File: config.mk
export PLATFORM = ihp-sg13g2
export DESIGN_NAME = seven_seg_scan_driver
export DESIGN_NICKNAME = d
export VERILOG_FILES = /design/src/rtl/seven_seg_scan_driver.sv
export SDC_FILE = /design/constraint.sdc
export NUM_CORES = 1
export LEC_CHECK = 0
export BUFFER_PORTS_ARGS = -buffer_cell sg13g2_buf_1
export CORE_MARGIN = 24
export CORE_UTILIZATION = 53
export DETAILED_ROUTE_END_ITERATION = 10
export PLACE_DENSITY_LB_ADDON = 0.05
export SLEW_MARGIN = 30
export SYNTH_ARGS = -nofsm -noshare
export SYNTH_HDL_FRONTEND = slang
export SYNTH_SLANG_ARGS = --single-unit
File: constraint.sdc
create_clock -name clk_i -period 1.8 [get_ports clk_i]
set_input_delay 0 -clock clk_i [delete_from_list [all_inputs] [get_ports clk_i]]
set_output_delay 0 -clock clk_i [all_outputs]
set_load 0.1 [all_outputs]
File: src/rtl/seven_seg_scan_driver.sv
// seven_seg_scan_driver: scans BCD digits into 16-bit 595 frames {dp,g..a, one-hot select} with a 1-cycle trigger.
// Define HEX_DIGITS_EN to decode codes 10-15 as A,b,C,d,E,F; otherwise those codes are blank.
module seven_seg_scan_driver #(
    parameter int NUM_DIGITS  = 4,
    parameter int REFRESH_DIV = 1024
) (
    input  logic                    clk_i,
    input  logic                    rst_i,
    input  logic                    enable_i,
    input  logic                    blank_i,
    input  logic [4*NUM_DIGITS-1:0] digits_i,
    input  logic [NUM_DIGITS-1:0]   dp_i,
    output logic [15:0]             frame_o,
    output logic                    trigger_o,
    output logic [2:0]              digit_idx_o
);
    localparam int PW = $clog2(REFRESH_DIV);
    localparam logic [PW-1:0] LAST = PW'(REFRESH_DIV - 1);
    typedef enum logic [1:0] {S_COUNT, S_LOAD, S_FIRE} state_t;
    state_t        r_state, w_next;
    logic [PW-1:0] r_presc;
    logic [2:0]    r_idx;
    logic [15:0]   r_frame;
    logic          r_trig;
    logic [2:0]    r_idx_out;
    logic [3:0]    w_digit;
    logic          w_dp;
    logic [6:0]    w_seg;
    always_comb begin
        w_digit = '0;
        w_dp    = 1'b0;
        for (int k = 0; k < NUM_DIGITS; k++) begin
            if (r_idx == 3'(k)) begin
                w_digit = digits_i[4*k +: 4];
                w_dp    = dp_i[k];
            end
        end
    end
    always_comb begin
        w_seg = 7'h00;
        case (w_digit)
            4'd0: w_seg = 7'h3F;
            4'd1: w_seg = 7'h06;
            4'd2: w_seg = 7'h5B;
            4'd3: w_seg = 7'h4F;
            4'd4: w_seg = 7'h66;
            4'd5: w_seg = 7'h6D;
            4'd6: w_seg = 7'h7D;
            4'd7: w_seg = 7'h07;
            4'd8: w_seg = 7'h7F;
            4'd9: w_seg = 7'h6F;
`ifdef HEX_DIGITS_EN
            4'd10: w_seg = 7'h77;
            4'd11: w_seg = 7'h7C;
            4'd12: w_seg = 7'h39;
            4'd13: w_seg = 7'h5E;
            4'd14: w_seg = 7'h79;
            4'd15: w_seg = 7'h71;
`endif
            default: w_seg = 7'h00;
        endcase
    end
    always_comb begin
        w_next = S_COUNT;
        case (r_state)
            S_COUNT: w_next = (enable_i && r_presc == LAST) ? S_LOAD : S_COUNT;
            S_LOAD:  w_next = S_FIRE;
            default: w_next = S_COUNT;
        endcase
    end
    // Prescaler is only live in COUNT and is already zero when LOAD/FIRE run.
    always_ff @(posedge clk_i or posedge rst_i) begin
        if (rst_i) begin
            r_state   <= S_COUNT;
            r_presc   <= '0;
            r_idx     <= '0;
            r_frame   <= '0;
            r_trig    <= 1'b0;
            r_idx_out <= '0;
        end else begin
            r_state <= w_next;
            r_trig  <= (r_state == S_LOAD);
            if (r_state == S_COUNT)
                r_presc <= (enable_i && r_presc != LAST) ? r_presc + 1'b1 : '0;
            if (r_state == S_LOAD) begin
                r_frame   <= {blank_i ? 8'h00 : {w_dp, w_seg}, 8'(1) << r_idx};
                r_idx_out <= r_idx;
                r_idx     <= (r_idx == 3'(NUM_DIGITS - 1)) ? 3'd0 : r_idx + 3'd1;
            end
        end
    end
    assign frame_o     = r_frame;
    assign trigger_o   = r_trig;
    assign digit_idx_o = r_idx_out;
endmodule

==> implementation parameters, run 1 <==
Parameter                              Value

GRT
  Remaining Overflow, GRT ... 0
  Wire length of the first global-routing pass ... just under 10 mm
  Antenna violations before repair ... 0
  Overall track demand over capacity in global routing ... 5.74%
  Number of global-route vias before repair ... roughly 1500
  Pin count of the biggest net entering global routing ... 9

Place
  Count of port buffers added during placement ... 43
  RePlAce Congestion ... roughly 0.5
  HPWL reported at the end of detailed placement ... 4.98 mm

Die
  Initial core utilization ... 57.4%
  Floorplan Core Area ... ~5600 sq um
  Horizontal die dimension ... around 130 microns
  Inserted tap cell count ... 0
  Total Die Area ... 15800 sq um
  Vertical die dimension ... 126 microns
  I/O pins ... between 40 and 50
  Std cell rows ... 19

Min path
  Worst Min Path Start ... enable_i
  Hold Path Stages ... 2
  Capture endpoint of the worst hold path ... r_state[0]$_DFF_PP0_
  Tightest Hold Check Type ... input port to register

Timing
  Skew final ... 0.00416 ns
  Max Clock Freq ... 758 MHz
  Final setup TNS ... 0 ns
  Max-fanout violation count ... 0
  Tcrit/Tclk final ... 73.3%
  Final Hold Fails ... 0
  Unrepaired setup endpoints after global routing ... no
  Final number of setup-violating endpoints ... 0
  Worst slew slack as a fraction of its limit ... 82.1%
  Pins over their slew limit ... 0
  Min Tclk post-route ... 1.32 ns
  Slew of the pin with the lowest slew margin ... about 0.45 ns

Pwr
  Power share of the clock group ... around a quarter
  Power per unit of standard cell area ... 404 nW/um^2
  Net switching power figure ... between 0.2 and 0.25 mW
  Fraction of power spent switching nets ... 15.9%
  Relative contribution of sequential cells to total power ... 69.4%
  Leakage power figure ... around 140 nW
  Tot Pwr ... 1.47 mW
  Internal portion of total power ... 1.23 mW
  Combinational cell fraction of total power ... 4.9%
  IR drop worst, VDD ... 0.00326 V

Clock network
  Hold buffers post-CTS ... 0
  Clock sink count ... 34
  TritonCTS clock tree ... built
  Number of instances resized during post-cts repair ... 0
  Clock-pin slew on the worst setup and hold paths ... 0.04 ns
  Worst-case clock buffer depth ... 2
  Clock Root Buffer ... buf_4
  Number of setup buffers added after CTS ... 0
  CTS H-tree depth ... 3
  Clock insertion delay at the later pin of the skew report ... 0.22 ns
  CTS Buf Count ... 9

Route
  Drt initial violations ... 99
  Vias post-DR ... 1498
  Total wire length after detailed routing ... 6.32 mm
  Vias per cell ... ~6.3
  Mean routed wirelength per cell ... 26.4 microns
  Antenna Violating Nets Remaining ... 0
  DRC violation count after routing ... 0
  First-pass iteration count of the detailed router ... 4

Critical path
  Critical Path Sink Type ... register
  Worst flop-to-flop path startpoint ... r_idx[0]$_DFFE_PP0P_
  Worst path arrival time ... 1.43 ns
  Critical register-to-register path endpoint ... frame_o[11]$_DFFE_PP0P_
  Worst path required time ... 1.91 ns
  Depth of the worst register-to-register path ... 7
  Crit path launch type ... register
  Max FO, Critical Path ... 8
  Setup slack, reg-to-reg ... 0.48 ns
  Worst Path Class, Setup ... register to register

Outcome
  Status ... finished clean

Yosys
  Fraction of the mapped netlist area in compound gates ... 15.9%
  Area share of xor/xnor cells in the synthesized design ... 0.455%
  Post-synthesis cell count ... 177
  Synth top area cells ... dfrbpq_1 (52%), o21ai_1 (8.0%), mux4_1 (6.0%)
  Number of different library cells in the post-synthesis netlist ... 29
  Total standard cell area after synthesis ... 3190 sq um
  Proportion of synthesized chip area in sequential cells ... 52.3%
  Warning count from the yosys run ... 1
  Dominant combinational cell family by area after synthesis ... simple AND/OR/NAND/NOR gates
  Yosys reg bits ... 34
  Post-synth top area cell ... dfrbpq_1
  Portion of synthesized cell area occupied by the leading cell type ... 52.3%
  Mux share of post-synthesis cell area ... under 10%
  Number of nets produced by synthesis ... about 200
  Simple-gate portion of the synthesized area ... around 17%
  Post-Synthesis Mean Instance Area ... 18.0 sq um

Finish
  Diodes inserted ... 0
  Area growth from synthesis to layout ... 13.8%
  Final net count ... 259
  Fillcell total ... roughly 270
  Fraction of final layout cells sized beyond drive strength 1 ... 5.86%
  Commonest cells after routing, fill and taps aside ... buf_1 (55), dfrbpq_1 (34), o21ai_1 (28), nand2_1 (24), inv_1 (19)
  Most frequent standard cell in the layout excluding fill and tap cells ... buf_1

Flow run
  Maxcap violations ... 0
## state kept, by name (all words and copies together), names as in the netlist
name         cells
digit_idx_o      3
frame_o         16
r_idx            3
r_presc         10
r_state          2
## cells by family (layout without fill, tap and decap cells)
| kind of cell | Yosys count | in the layout |
|---|---|---|
| flops | 34 | 34 |
| simple gates | 62 | 62 |
| mux | 9 | 9 |
| compound gates | 50 | 50 |
| buf+inv | 21 | 83 |
| xor+xnor | 1 | 1 |
## final cells by class
type                            instances  area [sq um]  area share [%]
Clock buffer                            9           131            3.60
Clock inverter                          6          32.7           0.900
Inverter                               13          70.8            1.95
Multi-Input combinational cell        122          1330            36.7
Sequential cell                        34          1670            45.9
Timing Repair Buffer                   55           399            11.0
## critical path, cell delays in order (launching register included)
cell	delay [ns]
dfrbpq_1	0.22
buf_1	0.22
mux4_1	0.19
nand2_2	0.05
buf_1	0.16
and3_1	0.17
o21ai_1	0.07
a21o_1	0.12
## per-layer routing
layer,wire [microns],global-route usage (%),share of wire [%],vias up
Metal5,0,0,0,-
Metal4,217,0,3.4,0
Metal3,2670,8.33,42,48
Metal2,3420,15.5,54,678
Metal1,-,-,-,772
## how the worst max path moves through the flow
| stage | to | cells after the start | startpoint | slack (ns) |
|---|---|---|---|---|
| final | frame_o[11]$_DFFE_PP0P_ | 7 | r_idx[0]$_DFFE_PP0P_ | 0.48 |
| after global routing | frame_o[11]$_DFFE_PP0P_ | 7 | r_idx[0]$_DFFE_PP0P_ | 0.41 |
| after CTS | frame_o[11]$_DFFE_PP0P_ | 7 | r_idx[0]$_DFFE_PP0P_ | 0.50 |
| after detailed placement | frame_o[11]$_DFFE_PP0P_ | 7 | r_idx[0]$_DFFE_PP0P_ | 0.52 |
| after global placement | frame_o[11]$_DFFE_PP0P_ | 6 | r_idx[0]$_DFFE_PP0P_ | 0.57 |
| after floorplan | r_presc[2]$_DFFE_PP0P_ | 5 | r_state[1]$_DFF_PP0_ | 0.60 |
## synth_stat cells
| master | count |
|---|---|
| buf_16 | 1 |
| and4_1 | 2 |
| a21o_1 | 11 |
| buf_2 | 1 |
| dfrbpq_1 | 34 |
| inv_1 | 13 |
| nor3_1 | 5 |
| xnor2_1 | 1 |
| mux4_1 | 5 |
| o21ai_1 | 28 |
| buf_8 | 1 |
| and3_1 | 3 |
| nand2b_1 | 2 |
| and2_2 | 1 |
| nor2_1 | 6 |
| mux2_2 | 1 |
| buf_4 | 1 |
| a22oi_1 | 7 |
| nand2_1 | 24 |
| mux2_1 | 3 |
| a21oi_1 | 4 |
| nor2b_1 | 1 |
| buf_1 | 4 |
| nand3_1 | 4 |
| or2_1 | 1 |
| nand3b_1 | 1 |
| nand2_2 | 3 |
| and2_1 | 7 |
| nand4_1 | 2 |
## power groups by stage
stage	logic, mW	clock network [mW]	registers [mW]
2_1_floorplan	0.0379	0	1.04
3_3_place_gp	0.0675	0	1.03
3_5_place_dp	0.0703	0	1.03
4_1_cts	0.0707	0.386	1.02
5_1_grt	0.0772	0.425	1.02
6_report	0.0713	0.378	1.02
## through the flow
stage / worst slack (ns) / instance area [sq um] / std cells / util (%) / hold slack (ns)
6_report: 0.480 / 3630 / 239 / 65.4 / 0.0363
3_3_place_gp: 0.574 / 3470 / 224 / 62.4 / 0.258
2_1_floorplan: 0.601 / 3190 / 177 / - / 0.0938
5_1_grt: 0.413 / 3630 / 239 / 65.4 / 0.0349
3_5_place_dp: 0.520 / 3470 / 224 / 62.4 / 0.261
4_1_cts: 0.501 / 3630 / 239 / 65.4 / 0.0234
Note: power is estimated with default switching activity, not from simulation.
==> run 2, diff against run 1 <==
CORE_UTILIZATION = 49   (was 53)
clock period = 1.1 ns   (was 1.8 ns; I/O delays follow)
==> run 2 against run 1 <==
- the flow now finishes with violations (negative setup slack)
- via count is 0.60% lower
- non-clock buffer count increased by 11
- sequential cell count unchanged
- critical path type unchanged
- largest power group unchanged
- highest routed layer unchanged
==> implementation parameters, run 2 (same netlist as run 1, synthesis figures left out) <==
Parameter                              Value

Outcome
  Status ... finished with violations
  Violated checks ... negative setup slack

Route
  Vias per cell ... 5.96
  Total wire length after detailed routing ... 6.45 mm
  Drt initial violations ... 70
  DRC violation count after routing ... 0
  First-pass iteration count of the detailed router ... 4
  Antenna Violating Nets Remaining ... 0
  Vias post-DR ... 1489
  Mean routed wirelength per cell ... 25.8 microns

Timing
  Final number of setup-violating endpoints ... 1
  Tcrit/Tclk final ... 100%
  Final Hold Fails ... 0
  Worst slew slack as a fraction of its limit ... 82.1%
  Max Clock Freq ... just over 900 MHz
  Min Tclk post-route ... 1.10 ns
  Unrepaired setup endpoints after global routing ... yes
  Post-route setup slack ... -0.00480 ns
  Slew of the pin with the lowest slew margin ... 0.450 ns
  Max-fanout violation count ... 0
  Pins over their slew limit ... 0
  Skew final ... 0.00763 ns
  Hold Slack ... 0.0497 ns

Finish
  Commonest cells after routing, fill and taps aside ... buf_1 (58), dfrbpq_1 (31), o21ai_1 (28), nand2_1 (23), inv_1 (19)
  Number of flip-flops in the largest register ... 16
  Most frequent standard cell in the layout excluding fill and tap cells ... buf_1
  Diodes inserted ... 0
  Area growth from synthesis to layout ... 18.8%
  Final net count ... 270
  Fillcell total ... 321
  Fraction of final layout cells sized beyond drive strength 1 ... 11.2%

Critical path
  Max FO, Critical Path ... 7
  Worst Path Class, Setup ... register to register
  Depth of the worst register-to-register path ... 7
  Critical Path Sink Type ... register
  Worst flop-to-flop path startpoint ... r_idx[0]$_DFFE_PP0P_
  Capture point of the critical path ... frame_o[12]$_DFFE_PP0P_
  Crit path launch type ... register
  Worst path required time ... ~1.2 ns
  Worst path arrival time ... approximately 1.2 ns
  Critical register-to-register path endpoint ... frame_o[12]$_DFFE_PP0P_
  Startpoint of the most critical setup path ... r_idx[0]$_DFFE_PP0P_
  Setup slack, reg-to-reg ... -0.005 ns

GRT
  Remaining Overflow, GRT ... 0
  Wire length of the first global-routing pass ... 9.95 mm
  Overall track demand over capacity in global routing ... under 10%
  Pin count of the biggest net entering global routing ... 9
  Metal3 track demand over resource ... 8.58%
  Metal4 Usage GRT ... 0%
  Number of global-route vias before repair ... about 1500
  Global route hottest layer ... Metal2
  Antenna violations before repair ... 0
  Metal2 track demand over resource in global routing ... 14.4%

Clock network
  CTS H-tree depth ... 3
  Clock insertion delay at the later pin of the skew report ... approximately 0.22 ns
  Clock sink count ... 34
  Clock-pin slew on the worst setup and hold paths ... 0.04 ns
  CTS Buf Count ... 9
  Clock Root Buffer ... buf_4
  Worst-case clock buffer depth ... 2
  TritonCTS clock tree ... built

Min path
  Worst Min Path Start ... enable_i
  Tightest Hold Check Type ... input port to register

Pwr
  Leakage power figure ... between 150 and 200 nW
  Power per unit of standard cell area ... 635 nW/um^2
  IR drop worst, VDD ... 0.00608 V

Die
  Floorplan Core Area ... 6100 sq um
  Initial core utilization ... between 50% and 60%
  Inserted tap cell count ... 0
  Vertical die dimension ... 129 microns
  Horizontal die dimension ... 129 microns
  Std cell rows ... 20
  Total Die Area ... 16600 sq um
  I/O pins ... 44

Place
  Count of port buffers added during placement ... 43
  Worst slack at placement ... -0.0655 ns
  HPWL reported at the end of detailed placement ... roughly 5.3 mm
  RePlAce Congestion ... roughly 0.57

Flow run
  Maxcap violations ... 0
## run 2: changes by cell type in the layout (fill, tap and decap cells not counted), sizes merged
cell,before,now
buf,64,75
## run 2: layer usage
| metal | wire length [microns] | vias up |
|---|---|---|
| Metal1 | - | 795 |
| Metal5 | 0 | - |
| Metal4 | 108 | 0 |
| Metal2 | 3510 | 667 |
| Metal3 | 2830 | 27 |
## run 2: worst min-delay path by stage
| stage | endpoint | slack [ns] | depth (start not counted) |
|---|---|---|---|
| after floorplan | r_state[0]$_DFF_PP0_ | 0.09 | 1 |
| after detailed placement | frame_o[15]$_DFFE_PP0P_ | 0.27 | 4 |
| after global placement | r_state[0]$_DFF_PP0_ | 0.27 | 2 |
| final | r_state[0]$_DFF_PP0_ | 0.05 | 2 |
| after global routing | r_state[0]$_DFF_PP0_ | 0.05 | 2 |
| after CTS | frame_o[15]$_DFFE_PP0P_ | 0.04 | 4 |
## run 2: timing repair
item | 4_1_cts | 5_1_grt
pin swaps | 0 | 1
endpoints found under the setup margin | 6 | 13
setup buffers | 0 | 0
hold buffers | 0 | 0
gates resized for setup | 2 | 6
## run 2: area by class of cell
cell class                      count  area, sq um  area share (%)
Clock buffer                        9          131            3.45
Clock inverter                      6         32.7           0.862
Inverter                           13         70.8            1.87
Multi-Input combinational cell    122         1340            35.4
Sequential cell                    34         1670            44.1
Timing Repair Buffer               66          543            14.3
## run 2: where the power goes
group	internal (mW)	switching, mW	total [mW]
registers	1.66	0.00497	1.66
clock network	0.316	0.293	0.609
logic	0.0566	0.0749	0.132
total	2.03	0.373	2.40
## run 2: through the flow
step	util [%]	area [sq um]	setup TNS, ns	total power, mW	std cells
finish	62.1	3790	-0.00480	2.40	250
global route	62.1	3790	-0.129	2.48	250
floorplan	-	3190	0	1.76	177
detailed placement	59.1	3600	-0.154	1.81	235
CTS	61.8	3770	0	2.42	250
global placement	59.1	3600	0	1.81	235
## run 2: critical path, cell delays in order, from the launching register on
cell	delay (ns)
dfrbpq_2	0.24
buf_4	0.13
mux4_1	0.11
nand2_2	0.11
buf_2	0.12
mux2_2	0.14
a22oi_1	0.09
inv_1	0.04
==> run 3, diff against run 2 <==
ABC_CLOCK_PERIOD_IN_PS = 1100   (was not set)
HOLD_SLACK_MARGIN = 0.05   (was not set)
TNS_END_PERCENT = 50   (was not set)
==> run 3 against run 2 <==
- the flow still finishes with violations (negative setup slack)
- critical path type unchanged
- count of clock-buffer cells in the layout unchanged
- clock skew barely moved
- critical endpoint unchanged
- critical path depth unchanged
- setup slack improved by 0.0020 ns
==> implementation parameters, run 3 (same netlist as run 1, synthesis figures left out) <==
Parameter                              Value

Outcome
  Status ... finished with violations
  Violated checks ... negative setup slack

Critical path
  Max FO, Critical Path ... 7
  Startpoint of the most critical setup path ... r_idx[0]$_DFFE_PP0P_
  Worst path required time ... roughly 1.2 ns
  Crit path launch type ... register
  Worst flop-to-flop path startpoint ... r_idx[0]$_DFFE_PP0P_
  Worst path arrival time ... ~1.2 ns
  Critical Path Sink Type ... register
  Worst Path Class, Setup ... register to register

GRT
  Remaining Overflow, GRT ... 0
  Global route hottest layer ... Metal2
  Pin count of the biggest net entering global routing ... 9
  Wire length of the first global-routing pass ... 9.97 mm
  Antenna violations before repair ... 0
  Overall track demand over capacity in global routing ... 5.59%
  Metal3 track demand over resource ... approximately 8.6%
  Metal2 track demand over resource in global routing ... 14.5%
  Metal4 Usage GRT ... 0%
  Number of global-route vias before repair ... 1515

Die
  Inserted tap cell count ... 0
  Std cell rows ... 20
  Total Die Area ... 16600 sq um
  Horizontal die dimension ... 129 microns
  Floorplan Core Area ... 6100 sq um
  I/O pins ... 44
  Vertical die dimension ... 129 microns
  Initial core utilization ... a little over half

Finish
  Area growth from synthesis to layout ... 19.3%
  Fraction of final layout cells sized beyond drive strength 1 ... 11.2%
  Commonest cells after routing, fill and taps aside ... buf_1 (58), dfrbpq_1 (31), o21ai_1 (28), nand2_1 (23), inv_1 (19)
  Diodes inserted ... 0
  Number of flip-flops in the largest register ... 16
  Final net count ... roughly 270
  Most frequent standard cell in the layout excluding fill and tap cells ... buf_1
  Final Instance Area ... 3800 sq um

Timing
  Worst slew slack as a fraction of its limit ... 82.1%
  Skew final ... 0.00765 ns
  Tcrit/Tclk final ... 100%
  Hold Slack ... 0.0497 ns
  Max Clock Freq ... 907 MHz
  Slew of the pin with the lowest slew margin ... between 0.4 and 0.5 ns
  Final Hold Fails ... 0
  Final number of setup-violating endpoints ... 1
  Max-fanout violation count ... 0
  Pins over their slew limit ... 0
  Post-route setup slack ... -0.00276 ns
  Unrepaired setup endpoints after global routing ... yes
  Min Tclk post-route ... 1.10 ns

Pwr
  Relative contribution of sequential cells to total power ... 69.2%
  IR drop worst, VDD ... 0.00608 V
  Power per unit of standard cell area ... 633 nW/um^2
  Power share of the clock group ... 25.3%
  Leakage power figure ... 165 nW
  Net switching power figure ... 0.373 mW
  Internal portion of total power ... 2.03 mW
  Fraction of power spent switching nets ... 15.5%
  Combinational cell fraction of total power ... roughly 5.5%

Place
  RePlAce Congestion ... about 0.57
  Count of port buffers added during placement ... 43
  Area of placed instances ... 3600 sq um
  HPWL reported at the end of detailed placement ... 5.33 mm

Clock network
  Clock-pin slew on the worst setup and hold paths ... 0.04 ns
  Clock Root Buffer ... buf_4
  Clock sink count ... 34
  Clock insertion delay at the later pin of the skew report ... 0.22 ns
  Worst-case clock buffer depth ... 2
  CTS Buf Count ... 9
  CTS H-tree depth ... 3
  TritonCTS clock tree ... built

Route
  DRC violation count after routing ... 0
  Total wire length after detailed routing ... 6.44 mm
  First-pass iteration count of the detailed router ... 4
  Vias per cell ... 5.97
  Antenna Violating Nets Remaining ... 0
  Mean routed wirelength per cell ... roughly 26 microns
  Vias post-DR ... 1498
  Drt initial violations ... 71

Min path
  Tightest Hold Check Type ... input port to register
  Worst Min Path Start ... enable_i

Flow run
  Maxcap violations ... 0
run 3: area by class of cell:
cell class | instances | area, sq um
Fill cell | 318 | 2290
Clock buffer | 9 | 131
Clock inverter | 6 | 32.7
Sequential cell | 34 | 1670
Multi-Input combinational cell | 122 | 1340
Inverter | 13 | 70.8
Timing Repair Buffer | 67 | 559
run 3: repair_timing:
item                                    4_1_cts  5_1_grt
hold endpoints to repair                      1        0
endpoints found under the setup margin        6       13
hold buffers                                  1        0
pin swaps                                     0        1
setup buffers                                 0        0
resized for setup                             2        6
run 3: final timing paths:
path                       slack, ns  depth (start not counted)                      end
max                           -0.003                          7  frame_o[12]$_DFFE_PP0P_
max reg2reg                   -0.003                          7  frame_o[12]$_DFFE_PP0P_
min in group asynchronous       0.18                          2   frame_o[3]$_DFFE_PP0P_
min reg2reg                     0.28                          2   frame_o[8]$_DFFE_PP0P_
min                             0.05                          2     r_state[0]$_DFF_PP0_
max in group asynchronous       0.67                          3   frame_o[4]$_DFFE_PP0P_
run 3: power by group through the flow:
| stage | clock network (mW) | logic (mW) | registers, mW |
|---|---|---|---|
| after floorplan | 0 | 0.0620 | 1.70 |
| after global placement | 0 | 0.124 | 1.68 |
| after detailed placement | 0 | 0.129 | 1.68 |
| after CTS | 0.625 | 0.132 | 1.66 |
| after global routing | 0.673 | 0.145 | 1.66 |
| final | 0.609 | 0.133 | 1.66 |
run 3: layer usage:
metal,up-vias,routed length [microns],part of all wire [%]
Metal1,797,-,-
Metal2,671,3490,54
Metal3,30,2830,44
Metal4,0,122,1.9
Metal5,-,0,0
run 3: worst max-delay path: stages, from the launching register on:
cell and delay [ns]:
dfrbpq_2 0.24, buf_4 0.13, mux4_1 0.11, nand2_2 0.11
buf_2 0.12, mux2_2 0.14, a22oi_1 0.09, inv_1 0.04
run 3: through the flow:
stage               instances  utilization, %  power [mW]  worst slack (ns)  TNS (ns)
finish                    251            62.4        2.41          -0.00276  -0.00276
global route              251            62.4        2.48           -0.0494    -0.129
floorplan                 177               -        1.76            0.0389         0
detailed placement        235            59.1        1.81           -0.0655    -0.154
CTS                       251            62.1        2.42           0.00162         0
global placement          235            59.1        1.81           0.00223         0
